[src/rtl/fw_weight_seq.sv]
// fw_weight_seq: streams binary-weight rows from a combinational ROM to a
// ready/valid consumer, repeating a window of num_words rows num_passes times.
// Optional feature macro: FW_SEQ_POPCNT_EN adds a registered popcount of
// each emitted word on w_popcnt.
module fw_weight_seq #(
   parameter int WIDTH_A = 12,
   parameter int DEPTH   = 80,
   parameter int WIDTH_D = 40
) (
   input  logic               clk,
   input  logic               rst_n,
   input  logic               start,
   input  logic               abort,
   input  logic [WIDTH_A-1:0] base_addr,
   input  logic [WIDTH_A-1:0] num_words,
   input  logic [7:0]         num_passes,
   output logic [WIDTH_A-1:0] rom_addr,
   input  logic [WIDTH_D-1:0] rom_coef,
   output logic [WIDTH_D-1:0] w_data,
   output logic               w_valid,
   input  logic               w_ready,
   output logic               w_last,
   output logic               busy,
   output logic               done
`ifdef FW_SEQ_POPCNT_EN
   ,
   output logic [5:0]         w_popcnt
`endif
);

   typedef enum logic [1:0] {IDLE, RUN, DRAIN} state_e;

   state_e               state_q, state_d;
   logic [WIDTH_A-1:0]   rom_addr_q, rom_addr_d;
   logic [WIDTH_A-1:0]   base_q, base_d;
   logic [WIDTH_A-1:0]   nwords_q, nwords_d;
   logic [7:0]           npasses_q, npasses_d;
   logic [WIDTH_A-1:0]   word_cnt_q, word_cnt_d;
   logic [7:0]           pass_cnt_q, pass_cnt_d;
   logic [WIDTH_D-1:0]   w_data_q, w_data_d;
   logic                 w_valid_q, w_valid_d;
   logic                 w_last_q, w_last_d;
   logic                 done_q, done_d;
   logic                 load;
   logic [WIDTH_A-1:0]   base_mod;
   logic                 word_last, pass_last;

   // Out-of-range base addresses fold back into the ROM.
   assign base_mod  = WIDTH_A'(32'(base_addr) % DEPTH);
   assign word_last = (word_cnt_q == nwords_q - WIDTH_A'(1));
   assign pass_last = (pass_cnt_q == npasses_q - 8'd1);

   // Next-state and datapath decisions; abort outranks the handshake.
   always_comb begin
      state_d    = state_q;
      rom_addr_d = rom_addr_q;
      base_d     = base_q;
      nwords_d   = nwords_q;
      npasses_d  = npasses_q;
      word_cnt_d = word_cnt_q;
      pass_cnt_d = pass_cnt_q;
      w_data_d   = w_data_q;
      w_valid_d  = w_valid_q;
      w_last_d   = w_last_q;
      done_d     = 1'b0;
      load       = 1'b0;
      case (state_q)
         IDLE: begin
            if (start) begin
               if (num_words == '0 || num_passes == '0) begin
                  // Empty job: acknowledge immediately, emit nothing.
                  done_d = 1'b1;
               end else begin
                  base_d     = base_mod;
                  nwords_d   = num_words;
                  npasses_d  = num_passes;
                  rom_addr_d = base_mod;
                  word_cnt_d = '0;
                  pass_cnt_d = '0;
                  state_d    = RUN;
               end
            end
         end
         RUN: begin
            if (abort) begin
               state_d   = IDLE;
               w_valid_d = 1'b0;
               w_last_d  = 1'b0;
            end else if (!w_valid_q || w_ready) begin
               load      = 1'b1;
               w_data_d  = rom_coef;
               w_valid_d = 1'b1;
               w_last_d  = word_last;
               if (word_last) begin
                  // Restart the window for the next pass without a bubble.
                  word_cnt_d = '0;
                  rom_addr_d = base_q;
                  if (pass_last) state_d = DRAIN;
                  else           pass_cnt_d = pass_cnt_q + 8'd1;
               end else begin
                  word_cnt_d = word_cnt_q + WIDTH_A'(1);
                  rom_addr_d = (rom_addr_q == WIDTH_A'(DEPTH - 1)) ? '0
                                                                  : rom_addr_q + WIDTH_A'(1);
               end
            end
         end
         DRAIN: begin
            if (abort) begin
               state_d   = IDLE;
               w_valid_d = 1'b0;
               w_last_d  = 1'b0;
            end else if (w_ready) begin
               state_d   = IDLE;
               w_valid_d = 1'b0;
               w_last_d  = 1'b0;
               done_d    = 1'b1;
            end
         end
         default: state_d = IDLE;
      endcase
   end

   // State and datapath registers.
   always_ff @(posedge clk or negedge rst_n) begin
      if (!rst_n) begin
         state_q    <= IDLE;
         rom_addr_q <= '0;
         base_q     <= '0;
         nwords_q   <= '0;
         npasses_q  <= '0;
         word_cnt_q <= '0;
         pass_cnt_q <= '0;
         w_data_q   <= '0;
         w_valid_q  <= 1'b0;
         w_last_q   <= 1'b0;
         done_q     <= 1'b0;
      end else begin
         state_q    <= state_d;
         rom_addr_q <= rom_addr_d;
         base_q     <= base_d;
         nwords_q   <= nwords_d;
         npasses_q  <= npasses_d;
         word_cnt_q <= word_cnt_d;
         pass_cnt_q <= pass_cnt_d;
         w_data_q   <= w_data_d;
         w_valid_q  <= w_valid_d;
         w_last_q   <= w_last_d;
         done_q     <= done_d;
      end
   end

`ifdef FW_SEQ_POPCNT_EN
   logic [5:0] popcnt_q, popcnt_d;

   // Popcount of the ROM word, captured with the same enable as w_data.
   always_comb begin
      popcnt_d = popcnt_q;
      if (load) begin
         popcnt_d = '0;
         for (int i = 0; i < WIDTH_D; i++) popcnt_d = popcnt_d + 6'(rom_coef[i]);
      end
   end

   // Popcount register.
   always_ff @(posedge clk or negedge rst_n) begin
      if (!rst_n) popcnt_q <= '0;
      else        popcnt_q <= popcnt_d;
   end

   assign w_popcnt = popcnt_q;
`endif

   assign rom_addr = rom_addr_q;
   assign w_data   = w_data_q;
   assign w_valid  = w_valid_q;
   assign w_last   = w_last_q;
   assign done     = done_q;
   assign busy     = (state_q != IDLE);

endmodule

[config.mk]
export PLATFORM = ihp-sg13g2
export DESIGN_NAME = fw_weight_seq
export DESIGN_NICKNAME = d
export VERILOG_FILES = /design/src/rtl/fw_weight_seq.sv
export SDC_FILE = /design/constraint.sdc
export NUM_CORES = 1
export LEC_CHECK = 0
export BUFFER_PORTS_ARGS = -buffer_cell sg13g2_buf_2
export CAP_MARGIN = 15
export CORE_ASPECT_RATIO = 0.7
export CORE_UTILIZATION = 55
export CTS_BUF_LIST = sg13g2_buf_16
export DETAILED_ROUTE_END_ITERATION = 10
export HOLD_SLACK_MARGIN = 0.05
export PLACE_DENSITY_LB_ADDON = 0.08
export SETUP_SLACK_MARGIN = 0.3
export SYNTH_ARGS = -nofsm -noshare
export SYNTH_HDL_FRONTEND = slang
export SYNTH_SLANG_ARGS = --single-unit
[constraint.sdc]
create_clock -name clk -period 2.4 [get_ports clk]
set_input_delay 0.12 -clock clk [delete_from_list [all_inputs] [get_ports clk]]
set_output_delay 0.12 -clock clk [all_outputs]
set_load 0.03 [all_outputs]
==> flow_results.xml, run 1 <==
<?xml version="1.0" encoding="UTF-8"?>
<metrics>
  <group name="die">
    <metric name="die_width" unit="um">200</metric>
    <metric name="n_tap_cell" unit="">0</metric>
    <metric name="start_util" unit="">0.561</metric>
    <metric name="io_pins" unit="">133</metric>
    <metric name="die_y" unit="um">150</metric>
    <metric name="die_outline_area" unit="um2">30000</metric>
    <metric name="fp.coreArea" unit="um2">18600</metric>
    <metric name="core.rowCount" unit="">30</metric>
  </group>
  <group name="placement">
    <metric name="place_area" unit="um2">11700</metric>
    <metric name="post-place-ws" unit="ns">0.299</metric>
    <metric name="buffer_ports.inserted" unit="">132</metric>
    <metric name="place.detailed.hpwl" unit="um">16900</metric>
    <metric name="place_congestion" unit="">0.537</metric>
  </group>
  <group name="sta">
    <metric name="tightestPinTransition" unit="ns">0.446</metric>
    <metric name="fin_skew" unit="ns">0.00485</metric>
    <metric name="layout_min_cycle_time" unit="ns">1.99</metric>
    <metric name="report.final.slew_viol_count" unit="">0</metric>
    <metric name="setup_violations" unit="">0</metric>
    <metric name="hold_viol_final" unit="">0</metric>
    <metric name="grt_setup_unrepaired" unit="">no</metric>
    <metric name="timing.max_slew.rel_slack" unit="">0.822</metric>
    <metric name="fanout_violations" unit="">1</metric>
    <metric name="fin_setup_tns" unit="ns">0</metric>
    <metric name="fmaxAchievable" unit="MHz">502</metric>
    <metric name="period_share" unit="">0.830</metric>
    <metric name="layout_setup_ws" unit="ns">0.408</metric>
  </group>
  <group name="detailed_routing">
    <metric name="drt_iter0_drcs" unit="">210</metric>
    <metric name="route.final.wire_length" unit="um">21400</metric>
    <metric name="initial_drt_pass_iterations" unit="">4</metric>
    <metric name="antenna_left" unit="">0</metric>
    <metric name="detailroute.via_count" unit="">4807</metric>
    <metric name="wl_per_cell" unit="um">27.9</metric>
    <metric name="detailed_route_drc_error_count" unit="">0</metric>
    <metric name="vias_per_cell" unit="">6.28</metric>
  </group>
  <group name="clocking">
    <metric name="clk_transition_reported_paths" unit="ns">0.03</metric>
    <metric name="tritoncts" unit="">built</metric>
    <metric name="cts_buffer_depth" unit="">2</metric>
    <metric name="worstSkewPairLatency" unit="ns">0.21</metric>
    <metric name="tritoncts_num_sinks" unit="">104</metric>
    <metric name="cts_resized" unit="">0</metric>
    <metric name="htree_num_levels" unit="">4</metric>
    <metric name="cts_root_buf" unit="">buf_16</metric>
    <metric name="cts_buffers" unit="">17</metric>
  </group>
  <group name="global_route">
    <metric name="grt.overflow.total" unit="">0</metric>
    <metric name="busiest_layer" unit="">Metal2</metric>
    <metric name="grt_first_pass_wirelength" unit="um">33200</metric>
    <metric name="globalRoutemetal3Util" unit="">0.152</metric>
    <metric name="grt_max_degree" unit="">17</metric>
    <metric name="number_of_global_route_vias_before_repair" unit="">5033</metric>
    <metric name="globalRoutemetal4Util" unit="">0</metric>
    <metric name="initial_antenna_violation_count" unit="">0</metric>
    <metric name="grt_util_all_layers" unit="">0.0946</metric>
    <metric name="metal2_usage" unit="">0.236</metric>
  </group>
  <group name="yosys">
    <metric name="syn_nets" unit="">672</metric>
    <metric name="synthesis.area_per_instance" unit="um2">17.5</metric>
    <metric name="flops_latches_synth" unit="">104</metric>
    <metric name="yosysSeqAreaShare" unit="">0.488</metric>
    <metric name="ys_warn_count" unit="">1</metric>
    <metric name="synth.cell_area" unit="um2">10400</metric>
    <metric name="postSynthCellCount" unit="">595</metric>
    <metric name="dominantRegCellSynth" unit="">dfrbpq_1</metric>
    <metric name="synthDistinctLibCells" unit="">30</metric>
  </group>
  <group name="power_and_ir_drop">
    <metric name="pwr_density_cell" unit="nW/um2">474</metric>
    <metric name="ir_drop" unit="mV">7.24</metric>
    <metric name="power.total" unit="mW">5.94</metric>
    <metric name="power_leakage" unit="nW">463</metric>
  </group>
  <group name="worst_setup_path">
    <metric name="required" unit="ns">2.50</metric>
    <metric name="timing.critical_path.arrival" unit="ns">2.09</metric>
    <metric name="setup.worst_path.end_class" unit="">flop</metric>
    <metric name="critPathLaunchType" unit="">flop</metric>
    <metric name="path_max_fanout" unit="">8</metric>
    <metric name="timing.setup.critical_path_class" unit="">reg2reg</metric>
  </group>
  <group name="run_status">
    <metric name="status" unit="">finished, violations left</metric>
    <metric name="violations" unit="">fanout limit</metric>
  </group>
  <group name="finish">
    <metric name="area.growth.synth_to_final" unit="%">20.1</metric>
    <metric name="finish.net_count" unit="">836</metric>
    <metric name="design_area" unit="um2">12500</metric>
    <metric name="insertedDiodeCount" unit="">0</metric>
    <metric name="proportion_of_layout_cells_with_a_drive_suffix_above_1" unit="">0.209</metric>
  </group>
  <group name="hold_path">
    <metric name="worst_hold_path_type" unit="">in2reg</metric>
  </group>
  <group name="job">
    <metric name="drv_cap" unit="">0</metric>
  </group>
</metrics>
## layer usage
layer | wire [um] | vias up
Metal1 | - | 2514
Metal2 | 11600 | 2213
Metal3 | 9470 | 80
Metal4 | 346 | 0
Metal5 | 0 | -
## cell type report
cell class	instances	area, um2
Fill cell	899	6070
Sequential cell	104	5090
Multi-Input combinational cell	426	4890
Timing Repair Buffer	187	1610
Clock buffer	17	771
Inverter	23	125
Clock inverter	8	43.5
## timing repair
| item | in CTS | in global routing |
|---|---|---|
| pin swaps | 1 | 2 |
| endpoints found under the hold margin | 1 | 0 |
| gates cloned | 0 | 0 |
| setup buffers | 1 | 5 |
| endpoints found under the setup margin | 7 | 24 |
| hold buffers | 1 | 0 |
## stage by stage
step | utilization | cells | hold slack, ns
3_5_place_dp | 0.627 | 733 | 0.276
2_1_floorplan | - | 595 | 0.176
6_report | 0.674 | 765 | 0.0925
3_3_place_gp | 0.627 | 733 | 0.274
5_1_grt | 0.674 | 765 | 0.0780
4_1_cts | 0.672 | 760 | 0.0740
## state kept, by name, indices dropped and copies added, names as in the netlist
| signal | flops |
|---|---|
| done | 1 |
| word_cnt_q | 12 |
| w_valid | 1 |
| w_data | 40 |
| rom_addr | 12 |
| base_q | 7 |
| nwords_q | 12 |
| w_last | 1 |
| pass_cnt_q | 8 |
| state_q | 2 |
| npasses_q | 8 |
## placed cells by master (no fill, tap or decap), drive strengths merged, types with 22 or more instances in the layout
cell,netlist,final
buf,42,203
nor4,25,25
a21o,22,22
inv,23,31
o21ai,39,39
dfrbpq,104,104
nor2,30,30
nand2,42,42
a21oi,23,23
nor3,26,26
mux2,74,74
## cells in the mapped netlist, types with 5 or more instances
master	instances	area (um2)
dfrbpq_1	104	5090
mux2_1	74	1340
nand2_1	41	298
buf_1	39	283
o21ai_1	39	354
nor2_1	30	218
nor3_1	26	236
inv_1	23	125
a21o_1	22	279
a21oi_1	22	200
nor2b_1	21	191
nor4_1	21	229
nand3_1	19	172
xnor2_1	18	261
nand2b_1	17	154
a22oi_1	12	130
xor2_1	10	145
and2_1	9	81.6
a221oi_1	7	102
nand4_1	7	76.2
and3_1	6	76.2
or2_1	5	45.4
## worst max-delay path: stages, from the launching register on
cell and delay [ns]:
dfrbpq_1 0.20, nor4_2 0.24, nand4_1 0.19, buf_2 0.13, o21ai_1 0.14, a221oi_1 0.11
buf_2 0.12, a21oi_2 0.13, nand2_1 0.13, buf_1 0.20, nor3_1 0.17, a21o_1 0.11
## power by group
group	internal, mW	total (mW)	switching (mW)
sequential	2.89	3.10	0.219
combinational	0.586	1.30	0.711
clock	1.03	1.54	0.509
total	4.50	5.94	1.44
## worst paths after layout
kind	slack, ns	from	to	depth (start not counted)
worst min-delay path	0.09	num_passes[6]	npasses_q[6]	3
worst min register to register	0.29	base_q[5]	base_q[5]	2
max in group asynchronous	1.60	rst_n	w_data[12]	4
min in group asynchronous	0.11	rst_n	w_data[23]	1
worst max-delay path	0.41	nwords_q[3]	word_cnt_q[11]	11
worst max register to register	0.41	nwords_q[3]	word_cnt_q[11]	11
## cells by family after synthesis
group | share of synthesized area
DFF | 0.488
muxes | 0.129
AOI/OAI and AO/OA | 0.103
buffers and inverters | 0.0433
and+or+nand+nor | 0.198
xor gates and xnor gates | 0.0389
No activity file was read; power rests on OpenSTA's default activity.
==> inputs of run 2 (changes only) <==
==> constraint.sdc (replaced) <==
create_clock -name clk -period 1.9 [get_ports clk]
set_input_delay 0.095 -clock clk [delete_from_list [all_inputs] [get_ports clk]]
set_output_delay 0.095 -clock clk [all_outputs]
set_load 0.03 [all_outputs]
==> run 2 against run 1 <==
  * Via count rose by 3.4%
  * The run still ends with fanout limit unresolved
  * Combinational power increased by 35%
  * Clock skew rose by 0.0020 ns
  * Fmax increased by 16%
  * Cell area rose by 5.3%
  * Worst setup slack lost 0.23 ns
  * Routed wire length rose by 4.4%
==> flow_results.xml, run 2 (synthesis gave the netlist of run 1 again) <==
<?xml version="1.0" encoding="UTF-8"?>
<metrics>
  <group name="run_status">
    <metric name="status" unit="">finished, violations left</metric>
    <metric name="violations" unit="">fanout limit</metric>
  </group>
  <group name="die">
    <metric name="fp.coreArea" unit="um2">18600</metric>
    <metric name="io_pins" unit="">133</metric>
    <metric name="die_outline_area" unit="um2">30000</metric>
    <metric name="start_util" unit="">0.561</metric>
    <metric name="die_width" unit="um">200</metric>
    <metric name="die_y" unit="um">150</metric>
    <metric name="core.rowCount" unit="">30</metric>
    <metric name="n_tap_cell" unit="">0</metric>
  </group>
  <group name="detailed_routing">
    <metric name="detailroute.via_count" unit="">4971</metric>
    <metric name="antenna_left" unit="">0</metric>
    <metric name="drt_iter0_drcs" unit="">259</metric>
    <metric name="detailed_route_drc_error_count" unit="">0</metric>
    <metric name="initial_drt_pass_iterations" unit="">4</metric>
    <metric name="route.final.wire_length" unit="um">22300</metric>
    <metric name="wl_per_cell" unit="um">27.6</metric>
    <metric name="vias_per_cell" unit="">6.15</metric>
  </group>
  <group name="power_and_ir_drop">
    <metric name="sequentialPowerShare" unit="">0.515</metric>
    <metric name="switching_power" unit="mW">1.87</metric>
    <metric name="switching_share" unit="">0.245</metric>
    <metric name="pwr-share-clk" unit="">0.255</metric>
    <metric name="part_of_the_power_in_combinational_logic" unit="">0.230</metric>
    <metric name="power_leakage" unit="nW">437</metric>
    <metric name="internal_power" unit="mW">5.76</metric>
    <metric name="pwr_density_cell" unit="nW/um2">577</metric>
    <metric name="ir_drop" unit="mV">8.60</metric>
    <metric name="power.total" unit="mW">7.62</metric>
  </group>
  <group name="clocking">
    <metric name="cts_buffer_depth" unit="">2</metric>
    <metric name="cts_root_buf" unit="">buf_16</metric>
    <metric name="tritoncts_num_sinks" unit="">104</metric>
    <metric name="htree_num_levels" unit="">4</metric>
    <metric name="cts_buffers" unit="">17</metric>
    <metric name="clk_transition_reported_paths" unit="ns">0.03</metric>
    <metric name="tritoncts" unit="">built</metric>
    <metric name="worstSkewPairLatency" unit="ns">0.22</metric>
  </group>
  <group name="finish">
    <metric name="layout.cells.most_common" unit="">buf_2</metric>
    <metric name="proportion_of_layout_cells_with_a_drive_suffix_above_1" unit="">0.241</metric>
    <metric name="max_reg_flops" unit="">40</metric>
    <metric name="design_area" unit="um2">13200</metric>
    <metric name="layout.area.seq" unit="um2">5100</metric>
    <metric name="most-common-layout-cells" unit="">buf_2, dfrbpq_1, mux2_1, buf_1, nand2_1</metric>
    <metric name="finish.net_count" unit="">879</metric>
    <metric name="fillCellCount" unit="">835</metric>
    <metric name="area_of_the_multi_input_gates" unit="um2">5000</metric>
    <metric name="area.growth.synth_to_final" unit="%">26.5</metric>
    <metric name="insertedDiodeCount" unit="">0</metric>
  </group>
  <group name="placement">
    <metric name="place_congestion" unit="">0.539</metric>
    <metric name="place.detailed.hpwl" unit="um">17200</metric>
    <metric name="buffer_ports.inserted" unit="">132</metric>
    <metric name="place_area" unit="um2">11700</metric>
  </group>
  <group name="worst_setup_path">
    <metric name="timing.critical_path.cells" unit="">nor2_2 -&gt; nand4_1 -&gt; buf_2 -&gt; xnor2_1 -&gt; nor4_2 -&gt; nand2_2 -&gt; nor4_2 -&gt; nand2_1 -&gt; mux2_1</metric>
    <metric name="path_max_fanout" unit="">5</metric>
    <metric name="cpMaxStageDelayCell" unit="">nor4_2</metric>
    <metric name="critical-path-top-delay-family" unit="">simple AND/OR/NAND/NOR gates</metric>
    <metric name="setup.worst_path.end_class" unit="">flop</metric>
    <metric name="timing.critical_path.arrival" unit="ns">1.82</metric>
    <metric name="critical_path.most_common_cell" unit="">nor4_2</metric>
    <metric name="timing.setup.critical_path_class" unit="">reg2reg</metric>
    <metric name="cp_slowest_stage_delay" unit="ns">0.23</metric>
    <metric name="number_of_buffers_and_inverters_on_the_critical_path" unit="">1</metric>
    <metric name="critPathLaunchType" unit="">flop</metric>
    <metric name="required" unit="ns">2.00</metric>
  </group>
  <group name="sta">
    <metric name="finalHoldWorstSlack" unit="ns">0.0704</metric>
    <metric name="hold_viol_final" unit="">0</metric>
    <metric name="timing.max_slew.rel_slack" unit="">0.857</metric>
    <metric name="fmaxAchievable" unit="MHz">582</metric>
    <metric name="report.final.slew_viol_count" unit="">0</metric>
    <metric name="setup_violations" unit="">0</metric>
    <metric name="layout_min_cycle_time" unit="ns">1.72</metric>
    <metric name="tightestPinTransition" unit="ns">0.359</metric>
    <metric name="grt_setup_unrepaired" unit="">yes</metric>
    <metric name="fin_skew" unit="ns">0.00690</metric>
    <metric name="fin_setup_tns" unit="ns">0</metric>
    <metric name="fanout_violations" unit="">1</metric>
    <metric name="period_share" unit="">0.905</metric>
  </group>
  <group name="global_route">
    <metric name="grt_first_pass_wirelength" unit="um">34600</metric>
    <metric name="grt_util_all_layers" unit="">0.0997</metric>
    <metric name="grt.overflow.total" unit="">0</metric>
    <metric name="number_of_global_route_vias_before_repair" unit="">5257</metric>
    <metric name="grt_max_degree" unit="">17</metric>
    <metric name="initial_antenna_violation_count" unit="">0</metric>
  </group>
  <group name="hold_path">
    <metric name="worst_hold_path_type" unit="">in2reg</metric>
  </group>
  <group name="job">
    <metric name="drv_cap" unit="">0</metric>
  </group>
</metrics>
[run 2: cell types whose count changed in the layout (fill, tap and decap cells not counted), moves of 5 or more]
cell / change
buf_1: +8
dlygate4sd3_1: +18
nor4_2: +5
buf_2: +13
nor4_1: -5
[run 2: power by group through the flow]
| stage | Clock (mW) | Sequential, mW | Combinational [mW] |
|---|---|---|---|
| 2_1_floorplan | 0 | 4.16 | 0.840 |
| 3_3_place_gp | 0 | 3.93 | 1.61 |
| 3_5_place_dp | 0 | 3.95 | 1.65 |
| 4_1_cts | 1.97 | 3.93 | 1.72 |
| 5_1_grt | 2.06 | 3.99 | 1.89 |
| 6_report | 1.95 | 3.93 | 1.75 |
[run 2: layout make-up]
cell class              instances  area share
clock buffers                  17      0.0584
clock inverters                 8     0.00330
inverters                      23     0.00948
multi-input cells             426       0.378
flip-flops and latches        104       0.386
repair buffers                230       0.164
[run 2: what timing repair did]
| item | in CTS | in global routing |
|---|---|---|
| hold endpoints to repair | 16 | 3 |
| pin swaps | 12 | 10 |
| setup buffers | 16 | 8 |
| hold buffers | 16 | 3 |
| gates resized for setup | 18 | 15 |
| setup endpoints to repair | 35 | 69 |
[run 2: worst reg2reg max path: cells and delay by family (launching register included)]
| family | cells | stage delay [ns] |
|---|---|---|
| xor+xnor | 1 | 0.13 |
| buf+inv | 1 | 0.13 |
| flops | 1 | 0.22 |
| mux | 1 | 0.15 |
| simple gates | 6 | 0.98 |
[run 2: path summary, 6_finish.rpt]
| path | startpoint | end | slack [ns] | cells after the start |
|---|---|---|---|---|
| max | nwords_q[4] | pass_cnt_q[7] | 0.18 | 9 |
| min | num_words[9] | nwords_q[9] | 0.07 | 3 |
| max reg2reg | nwords_q[4] | pass_cnt_q[7] | 0.18 | 9 |
| min reg2reg | base_q[5] | base_q[5] | 0.29 | 2 |
| max in group asynchronous | rst_n | w_data[7] | 1.16 | 4 |
| min in group asynchronous | rst_n | word_cnt_q[3] | 0.11 | 1 |
[run 2: stage by stage]
stage          std cells  utilization  worst slack, ns
3_5_place_dp         740        0.630           0.0351
2_1_floorplan        595            -            0.201
5_1_grt              808        0.710           0.0764
3_3_place_gp         740        0.630            0.135
6_report             808        0.710            0.181
4_1_cts              797        0.699            0.211
[run 2: per-layer routing]
| layer | routed length (um) | vias to the layer above | share of wire | global-route usage |
|---|---|---|---|---|
| Metal1 | - | 2609 | - | - |
| Metal4 | 614 | 0 | 0.028 | 0.00152 |
| Metal5 | 0 | - | 0 | 0 |
| Metal2 | 11900 | 2259 | 0.53 | 0.248 |
| Metal3 | 9830 | 103 | 0.44 | 0.159 |
==> inputs of run 3 (changes only) <==
--- a/config.mk
+++ b/config.mk
@@ -13,6 +13,7 @@
 export DETAILED_ROUTE_END_ITERATION = 10
 export HOLD_SLACK_MARGIN = 0.05
 export PLACE_DENSITY_LB_ADDON = 0.08
+export RECOVER_POWER = 100
 export SETUP_SLACK_MARGIN = 0.3
 export SYNTH_ARGS = -nofsm -noshare
 export SYNTH_HDL_FRONTEND = slang
==> run 3 against run 2 <==
  * The flow still finishes with violations (fanout limit)
  * Global-route usage unchanged
  * Clock power is essentially flat
  * Power down 1.4%
  * Cell area decreased by 1.7%
  * First-iteration DRC count decreased by 7.7%
  * Worst setup slack lost 0.032 ns
  * Core utilization shrank 1.2 points
  * Cell count unchanged
  * Sequential share of layout area rose by 0.67 points
  * Via count is 0.46% higher
  * Hold slack lost 0.00064 ns
  * Critical path type unchanged
  * Critical endpoint is now rom_addr[5]
==> flow_results.xml, run 3 (synthesis gave the netlist of run 1 again) <==
<?xml version="1.0" encoding="UTF-8"?>
<metrics>
  <group name="power_and_ir_drop">
    <metric name="power_leakage" unit="nW">439</metric>
    <metric name="internal_power" unit="mW">5.66</metric>
    <metric name="part_of_the_power_in_combinational_logic" unit="">0.220</metric>
    <metric name="sequentialPowerShare" unit="">0.521</metric>
    <metric name="pwr-share-clk" unit="">0.259</metric>
    <metric name="ir_drop" unit="mV">11.1</metric>
    <metric name="pwr_density_cell" unit="nW/um2">579</metric>
    <metric name="switching_power" unit="mW">1.85</metric>
    <metric name="switching_share" unit="">0.246</metric>
  </group>
  <group name="global_route">
    <metric name="grt_max_degree" unit="">17</metric>
    <metric name="initial_antenna_violation_count" unit="">0</metric>
    <metric name="number_of_global_route_vias_before_repair" unit="">5257</metric>
    <metric name="grt_first_pass_wirelength" unit="um">34600</metric>
    <metric name="grt.overflow.total" unit="">0</metric>
    <metric name="grt_util_all_layers" unit="">0.0997</metric>
  </group>
  <group name="finish">
    <metric name="utilization" unit="">0.697</metric>
    <metric name="max_reg_flops" unit="">40</metric>
    <metric name="area.growth.synth_to_final" unit="%">24.4</metric>
    <metric name="proportion_of_layout_cells_with_a_drive_suffix_above_1" unit="">0.140</metric>
    <metric name="insertedDiodeCount" unit="">0</metric>
    <metric name="finish.net_count" unit="">879</metric>
    <metric name="fillCellCount" unit="">884</metric>
    <metric name="layout.cells.most_common" unit="">buf_1</metric>
    <metric name="most-common-layout-cells" unit="">buf_1, dfrbpq_1, buf_2, mux2_1, nand2_1</metric>
    <metric name="layout.area.seq" unit="um2">5100</metric>
    <metric name="area_of_the_multi_input_gates" unit="um2">4940</metric>
  </group>
  <group name="hold_path">
    <metric name="worst_hold_path_type" unit="">in2reg</metric>
    <metric name="hold_path_depth" unit="">3</metric>
    <metric name="holdPathEnd" unit="">nwords_q[9]</metric>
    <metric name="hold_start" unit="">num_words[9]</metric>
  </group>
  <group name="clocking">
    <metric name="tritoncts" unit="">built</metric>
    <metric name="htree_num_levels" unit="">4</metric>
    <metric name="worstSkewPairLatency" unit="ns">0.22</metric>
    <metric name="cts_buffer_depth" unit="">2</metric>
    <metric name="cts_root_buf" unit="">buf_16</metric>
    <metric name="tritoncts_num_sinks" unit="">104</metric>
    <metric name="clk_transition_reported_paths" unit="ns">0.03</metric>
    <metric name="cts_buffers" unit="">17</metric>
  </group>
  <group name="run_status">
    <metric name="violations" unit="">fanout limit</metric>
    <metric name="status" unit="">finished, violations left</metric>
  </group>
  <group name="die">
    <metric name="io_pins" unit="">133</metric>
    <metric name="core.rowCount" unit="">30</metric>
    <metric name="die_width" unit="um">200</metric>
    <metric name="die_outline_area" unit="um2">30000</metric>
    <metric name="die_y" unit="um">150</metric>
    <metric name="fp.coreArea" unit="um2">18600</metric>
    <metric name="start_util" unit="">0.561</metric>
    <metric name="n_tap_cell" unit="">0</metric>
  </group>
  <group name="worst_setup_path">
    <metric name="critPathLaunchType" unit="">flop</metric>
    <metric name="timing.setup.critical_path_class" unit="">reg2reg</metric>
    <metric name="timing.critical_path.cells" unit="">nor2_2 -&gt; nand4_1 -&gt; buf_1 -&gt; o21ai_1 -&gt; a221oi_1 -&gt; buf_1 -&gt; nand2_2 -&gt; buf_1 -&gt; buf_2 -&gt; inv_1 -&gt; a221oi_1 -&gt; o21ai_1</metric>
    <metric name="required" unit="ns">1.99</metric>
    <metric name="setup.worst_path.end_class" unit="">flop</metric>
    <metric name="cp_slowest_stage_delay" unit="ns">0.22</metric>
    <metric name="number_of_buffers_and_inverters_on_the_critical_path" unit="">5</metric>
    <metric name="crit-reg2reg-launch" unit="">nwords_q[4]</metric>
    <metric name="worstSetupPathDepth" unit="">12</metric>
    <metric name="reg2reg_depth" unit="">12</metric>
    <metric name="critical_path.most_common_cell" unit="">buf_1</metric>
    <metric name="reg2reg_to" unit="">rom_addr[5]</metric>
    <metric name="timing.critical_path.arrival" unit="ns">1.85</metric>
    <metric name="path_max_fanout" unit="">6</metric>
    <metric name="cpMaxStageDelayCell" unit="">dfrbpq_1</metric>
    <metric name="critical-path-top-delay-family" unit="">buffers and inverters</metric>
    <metric name="timing.reg2reg.setup_slack" unit="ns">0.15</metric>
  </group>
  <group name="detailed_routing">
    <metric name="metal3_wirelength" unit="um">9870</metric>
    <metric name="antenna_left" unit="">0</metric>
    <metric name="wl_per_cell" unit="um">27.6</metric>
    <metric name="detail_route.wirelength.metal2" unit="um">11700</metric>
    <metric name="detailroute.via_count" unit="">4994</metric>
    <metric name="vias_per_cell" unit="">6.18</metric>
    <metric name="initial_drt_pass_iterations" unit="">4</metric>
    <metric name="drt_iter0_drcs" unit="">239</metric>
    <metric name="route.final.wire_length" unit="um">22300</metric>
    <metric name="detailed_route_drc_error_count" unit="">0</metric>
    <metric name="route.metal4.wl" unit="um">699</metric>
  </group>
  <group name="placement">
    <metric name="place.detailed.hpwl" unit="um">17200</metric>
    <metric name="place_congestion" unit="">0.539</metric>
    <metric name="buffer_ports.inserted" unit="">132</metric>
  </group>
  <group name="sta">
    <metric name="fin_skew" unit="ns">0.00716</metric>
    <metric name="tightestPinTransition" unit="ns">0.338</metric>
    <metric name="fanout_violations" unit="">1</metric>
    <metric name="layout_min_cycle_time" unit="ns">1.75</metric>
    <metric name="grt_setup_unrepaired" unit="">yes</metric>
    <metric name="setup_violations" unit="">0</metric>
    <metric name="timing.max_slew.rel_slack" unit="">0.865</metric>
    <metric name="hold_viol_final" unit="">0</metric>
    <metric name="report.final.slew_viol_count" unit="">0</metric>
    <metric name="period_share" unit="">0.922</metric>
    <metric name="fin_setup_tns" unit="ns">0</metric>
    <metric name="fmaxAchievable" unit="MHz">571</metric>
  </group>
  <group name="job">
    <metric name="drv_cap" unit="">0</metric>
  </group>
</metrics>
[run 3: routing by layer]
layer | GRT usage | vias up | share of wire
Metal5 | 0 | - | 0
Metal4 | 0.00152 | 0 | 0.031
Metal3 | 0.159 | 120 | 0.44
Metal2 | 0.248 | 2262 | 0.53
Metal1 | - | 2612 | -
[run 3: tightest hold or removal path, cell delays in order]
cell	delay [ns]
buf_2	0.07
nand2_1	0.04
o21ai_1	0.04
[run 3: power groups by stage]
stage,Combinational [mW],Clock [mW],Sequential [mW]
after CTS,1.72,1.97,3.93
after detailed placement,1.65,0,3.95
after global placement,1.61,0,3.93
after floorplan,0.840,0,4.16
final,1.65,1.94,3.92
after global routing,1.80,2.06,3.98
[run 3: what timing repair did]
action                                 CTS  global route
hold buffers                            16             3
endpoints found under the hold margin   16             3
gates resized for setup                 18            15
setup endpoints to repair               35            69
setup buffers                           16             8
pin swaps                               12            10
[run 3: per-stage QoR]
stage | instances | total power, mW | setup WS (ns) | hold WS (ns) | instance area (um2)
2_1_floorplan | 595 | 5.00 | 0.201 | 0.151 | 10500
3_3_place_gp | 740 | 5.54 | 0.135 | 0.255 | 11700
3_5_place_dp | 740 | 5.60 | 0.0351 | 0.260 | 11700
4_1_cts | 797 | 7.61 | 0.211 | 0.0502 | 13000
5_1_grt | 808 | 7.83 | 0.0585 | 0.0510 | 13000
6_report | 808 | 7.51 | 0.149 | 0.0697 | 13000
[run 3: final cells by class]
type	count	share of cell area
Sequential cell	104	0.393
Multi-Input combinational cell	426	0.381
Timing Repair Buffer	230	0.154
Clock buffer	17	0.0594
Inverter	23	0.00964
Clock inverter	8	0.00335
[run 3: worst max-delay path by stage]
stage	start	end
6_report	nwords_q[4]	rom_addr[5]
5_1_grt	nwords_q[3]	rom_addr[1]
4_1_cts	nwords_q[0]	word_cnt_q[10]
3_5_place_dp	nwords_q[4]	word_cnt_q[10]
3_3_place_gp	base_addr[11]	base_q[4]
2_1_floorplan	nwords_q[3]	pass_cnt_q[5]
